`src/rtl/score_pkg.sv`:
```
// rtl/score_pkg.sv - shared types and BCD constant helper for score_bcd_accum
package score_pkg;

    typedef enum logic [1:0] {
        GR_MISS    = 2'b00,
        GR_GOOD    = 2'b01,
        GR_PERFECT = 2'b10
    } grade_t;

    typedef logic [3:0] bcd_digit_t;

    typedef enum logic {
        S_IDLE,
        S_ADD
    } state_t;

    // Converts a non-negative point constant into packed BCD, digit 0 in the LSBs (up to 16 digits)
    function automatic logic [63:0] pts_to_bcd(input int pts);
        logic [63:0] bcd;
        int          v;
        bcd = '0;
        v   = pts;
        for (int i = 0; i < 16; i++) begin
            bcd[4*i +: 4] = 4'(v % 10);
            v = v / 10;
        end
        return bcd;
    endfunction

endpackage

```
`src/rtl/bcd_digit_add.sv`:
```
// rtl/bcd_digit_add.sv - combinational single-digit BCD adder with +6 correction
module bcd_digit_add
    import score_pkg::*;
(
    input  bcd_digit_t a,
    input  bcd_digit_t b,
    input  logic       cin,
    output bcd_digit_t sum,
    output logic       cout
);

    logic [4:0] raw;

    // Binary add, then skip the six unused codes when the digit exceeds 9
    always_comb begin
        raw = {1'b0, a} + {1'b0, b} + {4'b0000, cin};
        if (raw > 5'd9) begin
            sum  = 4'(raw + 5'd6);
            cout = 1'b1;
        end else begin
            sum  = raw[3:0];
            cout = 1'b0;
        end
    end

endmodule

```
`src/rtl/score_bcd_accum.sv`:
```
// rtl/score_bcd_accum.sv - N-lane hit scorer with saturating digit-serial BCD score; hiscore under SCORE_HISCORE_EN
module score_bcd_accum #(
    parameter int LANES       = 5,
    parameter int DIGITS      = 6,
    parameter int PERFECT_PTS = 100,
    parameter int GOOD_PTS    = 50,
    parameter int COMBO_W     = 10,
    parameter int COMBO_STEP  = 10,
    parameter int MAX_MULT    = 4
) (
    input  logic                 clock,
    input  logic                 reset,
    input  logic                 clear,
    input  logic [LANES-1:0]     hit_valid,
    input  logic [2*LANES-1:0]   hit_grade,
    output logic [4*DIGITS-1:0]  score_bcd,
    output logic [4*DIGITS-1:0]  hiscore_bcd,
    output logic [COMBO_W-1:0]   combo,
    output logic [2:0]           mult,
    output logic                 busy,
    output logic                 overflow,
    output logic                 dropped
);
    import score_pkg::*;

    localparam int W  = 4 * DIGITS;
    localparam int DW = (DIGITS > 1) ? $clog2(DIGITS) : 1;
    localparam int LW = (LANES > 1) ? $clog2(LANES) : 1;
    localparam logic [63:0]        PERFECT_FULL = pts_to_bcd(PERFECT_PTS);
    localparam logic [63:0]        GOOD_FULL    = pts_to_bcd(GOOD_PTS);
    localparam logic [W-1:0]       PERFECT_BCD  = PERFECT_FULL[W-1:0];
    localparam logic [W-1:0]       GOOD_BCD     = GOOD_FULL[W-1:0];
    localparam logic [W-1:0]       ALL_NINES    = {DIGITS{4'h9}};
    localparam logic [DW-1:0]      LAST_DIGIT   = DW'(DIGITS - 1);
    localparam logic [COMBO_W-1:0] COMBO_MAX    = {COMBO_W{1'b1}};

    state_t             state_q, state_d;
    logic [LANES-1:0]   pend_q, pend_d;
    logic [2*LANES-1:0] grade_q, grade_d;
    logic [COMBO_W-1:0] combo_q, combo_d;
    logic [2:0]         mult_q, mult_d;
    logic [W-1:0]       addend_q, addend_d;
    logic [2:0]         rep_q, rep_d;
    logic [DW-1:0]      d_q, d_d;
    logic               carry_q, carry_d;
    logic [W-1:0]       work_q, work_d;
    logic [W-1:0]       score_q, score_d;
    logic               ovf_q, ovf_d;
    logic               drop_q, drop_d;

    logic [LW-1:0]      sel_lane;
    logic [LANES-1:0]   consume;
    logic [1:0]         sel_grade;
    logic [COMBO_W-1:0] combo_inc;
    logic [2:0]         mult_new;
    bcd_digit_t         add_a, add_b, add_sum;
    logic               add_cout;

    // Pick the lowest-index pending lane; it is consumed only while idle and not clearing
    always_comb begin
        sel_lane = '0;
        for (int i = LANES - 1; i >= 0; i--) begin
            if (pend_q[i]) sel_lane = LW'(i);
        end
        consume = '0;
        if (state_q == S_IDLE && (|pend_q) && !clear) consume[sel_lane] = 1'b1;
        sel_grade = grade_q[2*sel_lane +: 2];
    end

    // Saturating combo increment and the multiplier it implies
    always_comb begin
        int unsigned m;
        combo_inc = (combo_q == COMBO_MAX) ? combo_q : combo_q + 1'b1;
        m = 1 + int'(combo_inc) / COMBO_STEP;
        if (m > MAX_MULT) m = MAX_MULT;
        mult_new = 3'(m);
    end

    // The single digit adder is time-shared across digit positions by d_q
    assign add_a = work_q[4*d_q +: 4];
    assign add_b = addend_q[4*d_q +: 4];

    bcd_digit_add u_add (
        .a    (add_a),
        .b    (add_b),
        .cin  (carry_q),
        .sum  (add_sum),
        .cout (add_cout)
    );

    // Next-state: clear override, FSM sequencing and pending-mask capture
    always_comb begin
        state_d  = state_q;
        pend_d   = pend_q & ~consume;
        grade_d  = grade_q;
        combo_d  = combo_q;
        mult_d   = mult_q;
        addend_d = addend_q;
        rep_d    = rep_q;
        d_d      = d_q;
        carry_d  = carry_q;
        work_d   = work_q;
        score_d  = score_q;
        ovf_d    = ovf_q;
        drop_d   = drop_q;
        if (clear) begin
            state_d = S_IDLE;
            pend_d  = '0;
            combo_d = '0;
            mult_d  = 3'd1;
            rep_d   = '0;
            d_d     = '0;
            carry_d = 1'b0;
            work_d  = '0;
            score_d = '0;
            ovf_d   = 1'b0;
            drop_d  = 1'b0;
        end else begin
            case (state_q)
                S_IDLE: begin
                    if (|pend_q) begin
                        if (sel_grade == GR_GOOD || sel_grade == GR_PERFECT) begin
                            combo_d  = combo_inc;
                            mult_d   = mult_new;
                            rep_d    = mult_new;
                            addend_d = (sel_grade == GR_PERFECT) ? PERFECT_BCD : GOOD_BCD;
                            d_d      = '0;
                            carry_d  = 1'b0;
                            work_d   = score_q;
                            state_d  = S_ADD;
                        end else begin
                            combo_d = '0;
                            mult_d  = 3'd1;
                        end
                    end
                end
                S_ADD: begin
                    work_d[4*d_q +: 4] = add_sum;
                    carry_d = add_cout;
                    if (d_q == LAST_DIGIT) begin
                        if (add_cout) begin
                            work_d  = ALL_NINES;
                            score_d = ALL_NINES;
                            ovf_d   = 1'b1;
                            rep_d   = '0;
                            state_d = S_IDLE;
                        end else if (rep_q > 3'd1) begin
                            rep_d   = rep_q - 3'd1;
                            d_d     = '0;
                            carry_d = 1'b0;
                        end else begin
                            score_d = work_d;
                            state_d = S_IDLE;
                        end
                    end else begin
                        d_d = d_q + 1'b1;
                    end
                end
                default: state_d = S_IDLE;
            endcase
            for (int i = 0; i < LANES; i++) begin
                if (hit_valid[i]) begin
                    if (pend_q[i] && !consume[i]) begin
                        drop_d = 1'b1;
                    end else begin
                        pend_d[i]         = 1'b1;
                        grade_d[2*i +: 2] = hit_grade[2*i +: 2];
                    end
                end
            end
        end
    end

    // State registers; reset abandons any add in progress
    always_ff @(posedge clock) begin
        if (reset) begin
            state_q  <= S_IDLE;
            pend_q   <= '0;
            grade_q  <= '0;
            combo_q  <= '0;
            mult_q   <= 3'd1;
            addend_q <= '0;
            rep_q    <= '0;
            d_q      <= '0;
            carry_q  <= 1'b0;
            work_q   <= '0;
            score_q  <= '0;
            ovf_q    <= 1'b0;
            drop_q   <= 1'b0;
        end else begin
            state_q  <= state_d;
            pend_q   <= pend_d;
            grade_q  <= grade_d;
            combo_q  <= combo_d;
            mult_q   <= mult_d;
            addend_q <= addend_d;
            rep_q    <= rep_d;
            d_q      <= d_d;
            carry_q  <= carry_d;
            work_q   <= work_d;
            score_q  <= score_d;
            ovf_q    <= ovf_d;
            drop_q   <= drop_d;
        end
    end

`ifdef SCORE_HISCORE_EN
    logic [W-1:0] hi_q, hi_d;
    logic         sat_commit;

    // Valid packed BCD orders the same as its binary reading, so a plain compare is MSD-first magnitude
    assign sat_commit = (state_q == S_ADD) && (d_q == LAST_DIGIT) && add_cout && !clear;

    // Capture a new high score on game restart or when the score saturates
    always_comb begin
        hi_d = hi_q;
        if (clear) begin
            if (score_q > hi_q) hi_d = score_q;
        end else if (sat_commit) begin
            if (ALL_NINES > hi_q) hi_d = ALL_NINES;
        end
    end

    // High score register, cleared only by reset
    always_ff @(posedge clock) begin
        if (reset) hi_q <= '0;
        else       hi_q <= hi_d;
    end

    assign hiscore_bcd = hi_q;
`else
    assign hiscore_bcd = '0;
`endif

    assign score_bcd = score_q;
    assign combo     = combo_q;
    assign mult      = mult_q;
    assign busy      = (state_q == S_ADD) || (|pend_q);
    assign overflow  = ovf_q;
    assign dropped   = drop_q;

endmodule
```
`config.mk`:
```
export PLATFORM = asap7
export DESIGN_NAME = score_bcd_accum
export DESIGN_NICKNAME = d
export VERILOG_FILES = /design/src/rtl/score_pkg.sv /design/src/rtl/bcd_digit_add.sv /design/src/rtl/score_bcd_accum.sv
export SDC_FILE = /design/constraint.sdc
export NUM_CORES = 1
export LEC_CHECK = 0
export BUFFER_PORTS_ARGS = -buffer_cell BUFx2_ASAP7_75t_R
export CAP_MARGIN = 20
export CORE_ASPECT_RATIO = 1.4
export CORE_MARGIN = 1
export CORE_UTILIZATION = 56
export CORNER = BC
export CTS_CLUSTER_SIZE = 25
export DETAILED_ROUTE_END_ITERATION = 10
export MAX_ROUTING_LAYER = M5
export PLACE_DENSITY = 0.79
export SLEW_MARGIN = 20
export SYNTH_ARGS = -nofsm -noshare
export SYNTH_HDL_FRONTEND = slang
export SYNTH_HIERARCHICAL = 1
export SYNTH_MINIMUM_KEEP_SIZE = 0
export SYNTH_SLANG_ARGS = --single-unit
```
`constraint.sdc`:
```
# times in ps, capacitances in fF
create_clock -name clock -period 560 [get_ports clock]
set_input_delay 112 -clock clock [delete_from_list [all_inputs] [get_ports clock]]
set_output_delay 112 -clock clock [all_outputs]
set_load 0.5 [all_outputs]
```
==> results of run 1 <==
## per-stage QoR
stage          hold slack, ps  power, mW  cell area (sq um)
2_1_floorplan           36.56     0.3814              90.83
3_3_place_gp            38.44     0.3898              92.83
3_5_place_dp            39.37     0.3912              92.83
4_1_cts                 39.58     0.5594              95.15
5_1_grt                 40.31     0.5728              95.15
6_report                40.11     0.5611              95.15
## layout make-up
cell class	count	share of cell area, %
Tap cell	110	3.371
Tie cell	27	1.241
Inverter	78	3.647
Multi-Input combinational cell	523	57.32
Sequential cell	88	26.97
Timing Repair Buffer	64	5.011
Clock inverter	3	0.5670
Clock buffer	13	1.869
## cell usage in the layout (no fill, tap or decap), types with 4 or more instances in the layout
master                synthesis  layout
AND3x1_ASAP7_75t_R           44      44
OA211x2_ASAP7_75t_R          38      38
AND4x2_ASAP7_75t_R            4       4
NOR2x1_ASAP7_75t_R           42      42
BUFx4_ASAP7_75t_R             0       9
OAI21x1_ASAP7_75t_R          19      19
OR4x1_ASAP7_75t_R             6       6
OR3x2_ASAP7_75t_R             4       4
AO32x1_ASAP7_75t_R           13      13
NAND2x1_ASAP7_75t_R          68      68
OAI22x1_ASAP7_75t_R           6       6
OA21x2_ASAP7_75t_R           44      44
INVx1_ASAP7_75t_R            74      74
AO21x1_ASAP7_75t_R           63      63
DFFHQNx1_ASAP7_75t_R         88      88
BUFx3_ASAP7_75t_R             1       7
AND2x2_ASAP7_75t_R           29      29
INVx2_ASAP7_75t_R             4       4
AO221x1_ASAP7_75t_R          19      19
OR2x2_ASAP7_75t_R            18      18
BUFx2_ASAP7_75t_R            70      58
TIELOx1_ASAP7_75t_R           1      27
AOI221x1_ASAP7_75t_R          4       4
OR3x1_ASAP7_75t_R            33      33
XNOR2x2_ASAP7_75t_R          10      10
AOI21x1_ASAP7_75t_R          21      21
## state kept, by name (all words and copies together) (netlist names)
register / flops
addend_q: 2
carry_q: 1
combo: 10
d_q: 3
dropped: 1
grade_q: 10
mult: 3
overflow: 1
pend_q: 5
rep_q: 3
score_bcd: 24
state_q: 1
work_q: 24
## metal layers
metal  vias up  part of all wire, %
M2        3655                   35
M7           -                    0
M1        2666                    -
M6           0                    0
M3         425                   53
M5           0                  3.6
M4          73                  8.6
## Yosys cell counts, drive strengths merged, types with 9 or more instances
cell    instances
AND2           30
AND3           44
OR2            19
OA21           44
OAI21          19
XNOR2          11
AO21           63
NAND2          68
AO221          19
OR4             9
OA211          38
AOI21          21
BUF            76
NOR2           44
DFFHQN         88
OR3            37
AO32           14
INV            78
## critical path, stage by stage (launching register included)
cell	delay, ps
DFFHQNx1_ASAP7_75t_R	41
INVx1_ASAP7_75t_R	27
OA211x2_ASAP7_75t_R	40
AO21x1_ASAP7_75t_R	16
AO32x1_ASAP7_75t_R	26
FAx1_ASAP7_75t_R	18
INVx1_ASAP7_75t_R	16
MAJx2_ASAP7_75t_R	23
MAJx2_ASAP7_75t_R	21
FAx1_ASAP7_75t_R	85
AO21x1_ASAP7_75t_R	29
NAND2x1_ASAP7_75t_R	19
NOR2x1_ASAP7_75t_R	22
AO21x1_ASAP7_75t_R	42
AND3x1_ASAP7_75t_R	24
OR3x1_ASAP7_75t_R	23
AO32x1_ASAP7_75t_R	23
AND2x2_ASAP7_75t_R	15
## path summary, 6_finish.rpt
kind | from | endpoint | slack (ps) | cells after the start
max reg2reg | d_q[0] | d_q[1] | 49 | 17
min | work_q[23] | work_q[23] | 40 | 1
max | d_q[0] | d_q[1] | 49 | 17
min reg2reg | work_q[23] | work_q[23] | 40 | 1
## kinds of logic (layout without fill, tap and decap cells)
group / count (synthesis) / count (layout) / share of synthesized area (%)
and+or+nand+nor: 266 / 266 / 27.16
other: 1 / 27 / 0.04876
buffers and inverters: 154 / 158 / 10.53
AOI/OAI and AO/OA: 240 / 240 / 30.51
adders and majority gates: 5 / 5 / 0.9753
DFF: 88 / 88 / 28.61
xor gates and xnor gates: 12 / 12 / 2.162
## report_power, final
group	internal (mW)	switching, mW
Sequential	0.249	0.0100
Clock	0.0856	0.0919
Combinational	0.0549	0.0692
Total	0.390	0.171
==> Implementation_results.wiki, run 1 <==
{| class="wikitable"
! Metric !! Value
|-
| Async SR Flop Fraction || 0%
|-
| Setup slack after placement || 50.04 ps
|-
| Sum of routed wire segments on M2 || 646 microns
|-
| Final design utilization || 60.23%
|-
| Worst slew margin relative to its limit || 37.36%
|-
| Filler-free cell count of the finished design || 906
|-
| Critical Path AT || 560 ps
|-
| Die Y || 16.97 microns
|-
| Average cell area after synthesis || 0.1171 sq um
|-
| Count of clock tree sinks || 88
|-
| I/O pin total || 82
|-
| GR Overflow Total || 0
|-
| Measured slew at the worst slew-check pin || 200.4 ps
|-
| Clock latency of the later-clocked register in the worst-skew pair || 50 ps
|-
| Highest-utilization routing layer at the global route stage || M3
|-
| Overall routed net length || 1862 microns
|-
| Total die area || 215.5 sq um
|-
| Cell Area, Synth || 89.70 sq um
|-
| Area of combinational cells with multiple inputs || 54.54 sq um
|-
| Footprint of the flip-flops and latches || 25.66 sq um
|-
| Final clock period utilization by the worst path || 91.33%
|-
| Total number of vias || 6819
|-
| Total placed cells including tap cells || 890
|-
| Reported leakage power || 63.86 nW
|-
| TNS Setup || 0 ps
|-
| Wire length of the first global-routing pass || 3021 microns
|-
| 1st-iter DRT viols || 287
|-
| Fraction of final layout cells with drive strength greater than 1 || 31.28%
|-
| FF+latch count, synth || 88
|-
| Length of the first detailed-routing pass in iterations || 4
|-
| Buffers from clock root to sink, at most || 2
|-
| M3 GRT Util || 23.14%
|-
| Reg clk slew, reported paths || 21 ps
|-
| Post-synthesis sequential area ratio || 28.61%
|-
| Count of input and output buffers || 57
|-
| Weighted congestion at the end of routability-driven global placement || 0.6438
|-
| M3 wire length || 987 microns
|-
| Worst setup SP type || register
|-
| M2 track utilization from global routing || 22.17%
|-
| DP HPWL || 1364 microns
|-
| Die W || 12.70 microns
|-
| Average wire length per cell after detail routing || 2.055 microns
|-
| Final-stage net count || 812
|-
| M4 wirelength from detailed routing || 160 microns
|-
| Final min period || 511.5 ps
|-
| Dominant register cell in the synthesized netlist || DFFHQNx1_ASAP7_75t_R
|-
| Remaining number of nets flagged by the antenna check after routing || 0
|-
| Vias in the first global route || 6362
|-
| GR Util All Layers || 13.73%
|-
| GRT M4 Usage || 2.272%
|-
| CTS Hold Buffers Added || 0
|-
| Final max-slew violation count || 0
|-
| Post-CTS setup buffer count || 0
|-
| CTS tree || built
|-
| Diodes inserted || 0
|-
| Power per standard cell area || 5897 nW/um^2
|-
| Area growth from synthesis to layout || 6.080%
|-
| Type of the worst min-delay path || register to register
|-
| Outcome || finished clean
|-
| Initial Utilization || 56.78%
|-
| Synthesized instance count || 766
|-
| Count of endpoints failing hold in the final timing report || 0
|-
| Achievable frequency || 1.955 GHz
|-
| Core outline area || 158.0 sq um
|-
| Cts bufs inserted || 9
|-
| Number of design rule violations left after detail routing || 0
|-
| Kind of capture point of the worst setup path || register
|-
| Fraction of synthesized cell area taken by the top area cell type || 28.61%
|-
| Warnings, synthesis || 33
|-
| Maximum net fanout on the critical path || 13
|-
| Class of the most critical setup path || register to register
|-
| Setup clock skew after layout || 4.583 ps
|-
| Unrepaired setup endpoints after global routing || false
|-
| Largest area contributor in the synthesized netlist || DFFHQNx1_ASAP7_75t_R
|-
| Setup-failing EPs final || 0
|-
| Distinct cell type count after synthesis || 49
|-
| Peak ir drop on the vdd network || 3.914 mV
|-
| Dominant cells by area after synthesis || DFFHQNx1_ASAP7_75t_R (29%), NAND2x1_ASAP7_75t_R (6.6%), AO21x1_ASAP7_75t_R (6.1%), BUFx2_ASAP7_75t_R (5.7%), OA21x2_ASAP7_75t_R (5.0%)
|-
| Vias per inst || 7.526
|-
| H-tree depth || 3
|-
| Cells resized by post-CTS repair || 0
|-
| Final worst setup slack || 48.55 ps
|-
| Floorplan row count || 55
|-
| Required time of the critical path || 609 ps
|-
| Largest net degree at the start of global routing || 42
|-
| Filler cell count || 886
|-
| Maximum Capacitance Violations || 0
|-
| Root buffer cell || BUFx4_ASAP7_75t_R
|}
(Power assumes the default switching activity.)
==> run 2, diff against run 1 <==
==> constraint.sdc (replaced) <==
# times in ps, capacitances in fF
create_clock -name clock -period 560 [get_ports clock]
set_input_delay 28 -clock clock [delete_from_list [all_inputs] [get_ports clock]]
set_output_delay 28 -clock clock [all_outputs]
set_load 0.5 [all_outputs]
==> Implementation_results.wiki, run 2 (synthesized netlist as in run 1, its figures left out) <==
{| class="wikitable"
! Metric !! Value
|-
| Outcome || finished clean
|-
| H-tree depth || 3
|-
| Setup slack after placement || 52.00 ps
|-
| Final clock period utilization by the worst path || 92.70%
|-
| Count of clock tree sinks || 88
|-
| Peak ir drop on the vdd network || 4.030 mV
|-
| Overall routed net length || 1910 microns
|-
| Peak per-stage delay on the critical path || 87 ps
|-
| DP HPWL || 1383 microns
|-
| M3 wire length || 1003 microns
|-
| M4 wirelength from detailed routing || 175 microns
|-
| CP max stage cell || FAx1_ASAP7_75t_R
|-
| Cell type group with the largest total delay on the critical path || compound AO/OA/AOI/OAI gates
|-
| Final design utilization || 61.51%
|-
| Root buffer cell || BUFx4_ASAP7_75t_R
|-
| R2r setup slk || 41 ps
|-
| Count of buffer and inverter cells on the critical path || 2
|-
| Vias per inst || 7.480
|-
| Worst slew margin relative to its limit || 40.41%
|-
| Cts bufs inserted || 9
|-
| Total die area || 215.5 sq um
|-
| Measured slew at the worst slew-check pin || 190.7 ps
|-
| Required time of the critical path || 611 ps
|-
| Floorplan row count || 55
|-
| Vias in the first global route || 6399
|-
| Critical Path AT || 570 ps
|-
| Fraction of final layout cells with drive strength greater than 1 || 32.88%
|-
| Count of input and output buffers || 57
|-
| Buffers from clock root to sink, at most || 2
|-
| Reported leakage power || 65.22 nW
|-
| Area after DPL || 92.83 sq um
|-
| Number of design rule violations left after detail routing || 0
|-
| Leading cell types in the layout, fill and taps excluded || DFFHQNx1_ASAP7_75t_R (88), BUFx2_ASAP7_75t_R (76), INVx1_ASAP7_75t_R (74)
|-
| Type of the worst min-delay path || primary input to register
|-
| Most common cell after layout, fill and taps aside || DFFHQNx1_ASAP7_75t_R
|-
| Remaining number of nets flagged by the antenna check after routing || 0
|-
| Reg clk slew, reported paths || 24 ps
|-
| GR Overflow Total || 0
|-
| Final-stage net count || 831
|-
| Final min period || 519.1 ps
|-
| Area growth from synthesis to layout || 8.339%
|-
| Cell breakdown of the critical path || INVx1 -> OA211x2 -> AO21x1 -> AO32x1 -> FAx1 -> INVx1 -> MAJx2 -> MAJx2 -> FAx1 -> AO21x1 -> NAND2x1 -> NOR2x1 -> AO21x1 -> AND3x1 -> OR3x1 -> AO32x1 -> AND2x2
|-
| Worst Hold Launch || hit_valid[4]
|-
| TNS Setup || 0 ps
|-
| Crit path depth || 17
|-
| Terminus of the critical flop-to-flop path || d_q[2]
|-
| I/O pin total || 82
|-
| Kind of capture point of the worst setup path || register
|-
| Maximum Capacitance Violations || 0
|-
| Worst setup SP type || register
|-
| Final worst setup slack || 40.86 ps
|-
| Wire length of the first global-routing pass || 3071 microns
|-
| Sum of routed wire segments on M2 || 655 microns
|-
| Worst Hold Endpoint || pend_q[4]
|-
| Startpoint of the worst register-to-register path || d_q[0]
|-
| Largest net degree at the start of global routing || 42
|-
| Length of the first detailed-routing pass in iterations || 4
|-
| Post-CTS setup buffer count || 0
|-
| Core outline area || 158.0 sq um
|-
| 1st-iter DRT viols || 197
|-
| Unrepaired setup endpoints after global routing || false
|-
| Achievable frequency || 1.926 GHz
|-
| Highest metal layer used by the detailed router || M5
|-
| Average wire length per cell after detail routing || 2.065 microns
|-
| Total number of vias || 6919
|-
| Setup-failing EPs final || 0
|-
| CTS tree || built
|-
| Final max-slew violation count || 0
|-
| Count of cells along the worst register-to-register path || 17
|-
| Count of endpoints failing hold in the final timing report || 0
|-
| Sum of internal, switching and leakage power || 595.9 uW
|-
| GR Util All Layers || 14.11%
|-
| Clock latency of the later-clocked register in the worst-skew pair || 52 ps
|-
| Diodes inserted || 0
|-
| Die Y || 16.97 microns
|-
| Final design area excluding fillers || 97.18 sq um
|-
| Power per standard cell area || 6132 nW/um^2
|-
| Most prevalent standard cell on the critical path || AO21x1_ASAP7_75t_R
|-
| Setup clock skew after layout || 4.359 ps
|-
| Weighted congestion at the end of routability-driven global placement || 0.6668
|-
| WHS Path Cells || 3
|-
| Initial Utilization || 56.78%
|-
| Class of the most critical setup path || register to register
|-
| Maximum net fanout on the critical path || 13
|-
| Die W || 12.70 microns
|}
==> run 2: changes by cell type in the layout (fill, tap and decap cells not counted), sizes merged <==
cell / delta
BUF: +18
CKINVDC: +1
==> run 2: per-stage QoR <==
step | hold slack (ps) | std cells
2_1_floorplan | 22.73 | 792
3_5_place_dp | 38.61 | 890
3_3_place_gp | 38.56 | 890
4_1_cts | 2.169 | 923
5_1_grt | 0.9025 | 925
6_report | 3.690 | 925
==> run 2: metal layers <==
layer,vias to the layer above,track usage (%)
M7,-,-
M6,0,-
M1,2703,-
M3,455,23.60
M4,103,2.931
M5,0,3.183
M2,3658,22.70
==> run 2: cell type report <==
class	instances	area, sq um
Inverter	78	3.470
Clock buffer	12	2.027
Sequential cell	88	25.66
Tap cell	110	3.208
Timing Repair Buffer	83	6.153
Tie cell	27	1.181
Fill cell	862	60.80
Multi-Input combinational cell	523	54.54
Clock inverter	4	0.9331
==> run 2: worst register-to-register path: cells and delay by family (launching register included) <==
kind / cells / stage delay, ps
AO/OA/AOI/OAI: 6 / 180
adder cells (fa/ha/maj): 4 / 148
buffers and inverters: 2 / 43
flip-flops: 1 / 42
AND/OR/NAND/NOR: 5 / 106
==> run 2: power breakdown <==
part | total (mW) | internal [mW] | leakage [nW] | switching [mW]
Sequential | 0.259 | 0.249 | 14.4 | 0.00992
Clock | 0.209 | 0.107 | 2.31 | 0.102
Combinational | 0.128 | 0.0571 | 48.5 | 0.0707
Total | 0.596 | 0.413 | 65.2 | 0.183
==> run 2: repair_timing <==
action	4_1_cts	5_1_grt
endpoints found under the hold margin	16	2
hold buffers	17	2
gates resized for setup	0	0
==> run 2: worst max path at each step <==
stage	startpoint	end
after detailed placement	d_q[0]	d_q[2]
after CTS	d_q[0]	d_q[2]
after global placement	d_q[0]	d_q[2]
final	d_q[0]	d_q[2]
after floorplan	d_q[0]	d_q[0]
after global routing	d_q[0]	d_q[2]
==> run 3, diff against run 2 <==
--- a/config.mk
+++ b/config.mk
@@ -15,6 +15,7 @@
 export DETAILED_ROUTE_END_ITERATION = 10
 export MAX_ROUTING_LAYER = M5
 export PLACE_DENSITY = 0.79
+export REMOVE_ABC_BUFFERS = 1
 export SLEW_MARGIN = 20
 export SYNTH_ARGS = -nofsm -noshare
 export SYNTH_HDL_FRONTEND = slang
==> Implementation_results.wiki, run 3 (synthesized netlist as in run 1, its figures left out) <==
{| class="wikitable"
! Metric !! Value
|-
| Count of clock tree sinks || 88
|-
| Area growth from synthesis to layout || 8.355%
|-
| Floorplan row count || 55
|-
| Die Y || 16.97 microns
|-
| Length of the first detailed-routing pass in iterations || 4
|-
| Unrepaired setup endpoints after global routing || false
|-
| Maximum Capacitance Violations || 0
|-
| Total number of vias || 6849
|-
| Clock share of power || 38.0%
|-
| Worst setup SP type || register
|-
| Overall routed net length || 1885 microns
|-
| Cts bufs inserted || 9
|-
| TNS Setup || 0 ps
|-
| DP HPWL || 1381 microns
|-
| CTS Hold Buffers Added || 14
|-
| Fraction of final layout cells with drive strength greater than 1 || 32.55%
|-
| Post-CTS setup buffer count || 0
|-
| GR Util All Layers || 13.86%
|-
| Maximum net fanout on the critical path || 13
|-
| Root buffer cell || BUFx4_ASAP7_75t_R
|-
| Core outline area || 158.0 sq um
|-
| P_int || 452.9 uW
|-
| Final min period || 516.9 ps
|-
| Setup clock skew after layout || 3.993 ps
|-
| Reported leakage power || 65.68 nW
|-
| Largest net degree at the start of global routing || 40
|-
| Average wire length per cell after detail routing || 2.047 microns
|-
| Clock latency of the later-clocked register in the worst-skew pair || 50 ps
|-
| Class of the most critical setup path || register to register
|-
| Diodes inserted || 0
|-
| Final clock period utilization by the worst path || 92.31%
|-
| Cells resized by post-CTS repair || 0
|-
| Count of input and output buffers || 57
|-
| Final worst setup slack || 43.09 ps
|-
| Remaining number of nets flagged by the antenna check after routing || 0
|-
| Peak ir drop on the vdd network || 5.436 mV
|-
| CTS tree || built
|-
| Wire length of the first global-routing pass || 3062 microns
|-
| Required time of the critical path || 608 ps
|-
| Kind of capture point of the worst setup path || register
|-
| Leading cell types in the layout, fill and taps excluded || DFFHQNx1_ASAP7_75t_R (88), INVx1_ASAP7_75t_R (74), BUFx2_ASAP7_75t_R (71)
|-
| Sum of internal, switching and leakage power || 622.6 uW
|-
| Final max-slew violation count || 0
|-
| Initial Utilization || 56.78%
|-
| Reg clk slew, reported paths || 21 ps
|-
| Count of endpoints failing hold in the final timing report || 0
|-
| Measured slew at the worst slew-check pin || 125.8 ps
|-
| Switching Power || 169.6 uW
|-
| H-tree depth || 3
|-
| Part of the power in registers || 41.8%
|-
| Most common cell after layout, fill and taps aside || DFFHQNx1_ASAP7_75t_R
|-
| Setup slack after placement || 51.55 ps
|-
| Final-stage net count || 827
|-
| Total die area || 215.5 sq um
|-
| Die W || 12.70 microns
|-
| Type of the worst min-delay path || primary input to register
|-
| Critical Path AT || 565 ps
|-
| I/O pin total || 82
|-
| Buffers from clock root to sink, at most || 2
|-
| Filler cell count || 883
|-
| Setup-failing EPs final || 0
|-
| 1st-iter DRT viols || 178
|-
| Combinational group share of total power || 20.2%
|-
| Worst slew margin relative to its limit || 60.69%
|-
| Vias in the first global route || 6531
|-
| Number of design rule violations left after detail routing || 0
|-
| Outcome || finished clean
|-
| GR Overflow Total || 0
|-
| Vias per inst || 7.436
|-
| Power per standard cell area || 6406 nW/um^2
|-
| Weighted congestion at the end of routability-driven global placement || 0.6293
|-
| Achievable frequency || 1.935 GHz
|-
| Switching part of the total power || 27.25%
|-
| R2r setup slk || 43 ps
|}
run 3: cell types whose count changed in the layout (fill, tap and decap cells not counted), sizes merged:
cell	previous run	this run
INV	80	78
CKINVDC	2	1
BUF	95	94
run 3: final timing paths:
kind / from / endpoint / cells past startpoint
worst min register to register: work_q[23] / work_q[23] / 1
worst min-delay path: hit_grade[1] / grade_q[1] / 3
worst max register to register: d_q[0] / d_q[2] / 17
worst max-delay path: d_q[0] / d_q[2] / 17
run 3: power groups by stage:
stage	Combinational (mW)	Clock (mW)	Sequential, mW
finish	0.126	0.236	0.261
global route	0.131	0.244	0.261
CTS	0.125	0.237	0.261
detailed placement	0.122	0	0.270
global placement	0.120	0	0.270
floorplan	0.103	0	0.270
run 3: area by class of cell:
cell class	count	area, sq um	area share, %
clock inverters	1	0.3208	0.3300
tie cells	27	1.181	1.215
flip-flops and latches	88	25.66	26.40
repair buffers	79	5.876	6.046
multi-input cells	523	54.54	56.12
well taps	110	3.208	3.300
inverters	78	3.470	3.570
clock buffers	15	2.931	3.015
run 3: worst max-delay path, stage by stage (launching register included):
cell and delay, ps:
DFFHQNx1_ASAP7_75t_R 42, INVx1_ASAP7_75t_R 27, OA211x2_ASAP7_75t_R 40, AO21x1_ASAP7_75t_R 16, AO32x1_ASAP7_75t_R 26, FAx1_ASAP7_75t_R 17, INVx1_ASAP7_75t_R 16, MAJx2_ASAP7_75t_R 23
MAJx2_ASAP7_75t_R 21, FAx1_ASAP7_75t_R 84, AO21x1_ASAP7_75t_R 29, NAND2x1_ASAP7_75t_R 20, NOR2x1_ASAP7_75t_R 23, AO21x1_ASAP7_75t_R 44, AND3x1_ASAP7_75t_R 23, OR3x1_ASAP7_75t_R 22
AO32x1_ASAP7_75t_R 22, AND2x2_ASAP7_75t_R 14
run 3: metrics by stage:
stage	util [%]	hold WS, ps	area, sq um	cells
after detailed placement	58.82	39.26	92.92	891
final	61.52	2.526	97.19	921
after CTS	61.52	1.207	97.19	921
after global routing	61.52	0.7207	97.19	921
after floorplan	-	22.73	84.86	716
after global placement	58.82	38.67	92.92	891
run 3: metal layers:
metal  share of wire, %  global-route usage [%]  vias to the layer above  wire length, microns
M3                   56                   24.80                      389                  1049
M1                    -                       -                     2695                     -
M5                  3.2                   2.937                        0                    61
M2                   34                   21.55                     3701                   638
M4                  7.2                   1.796                       64                   136
M7                    0                       -                        -                     0
M6                    0                       -                        0                     0
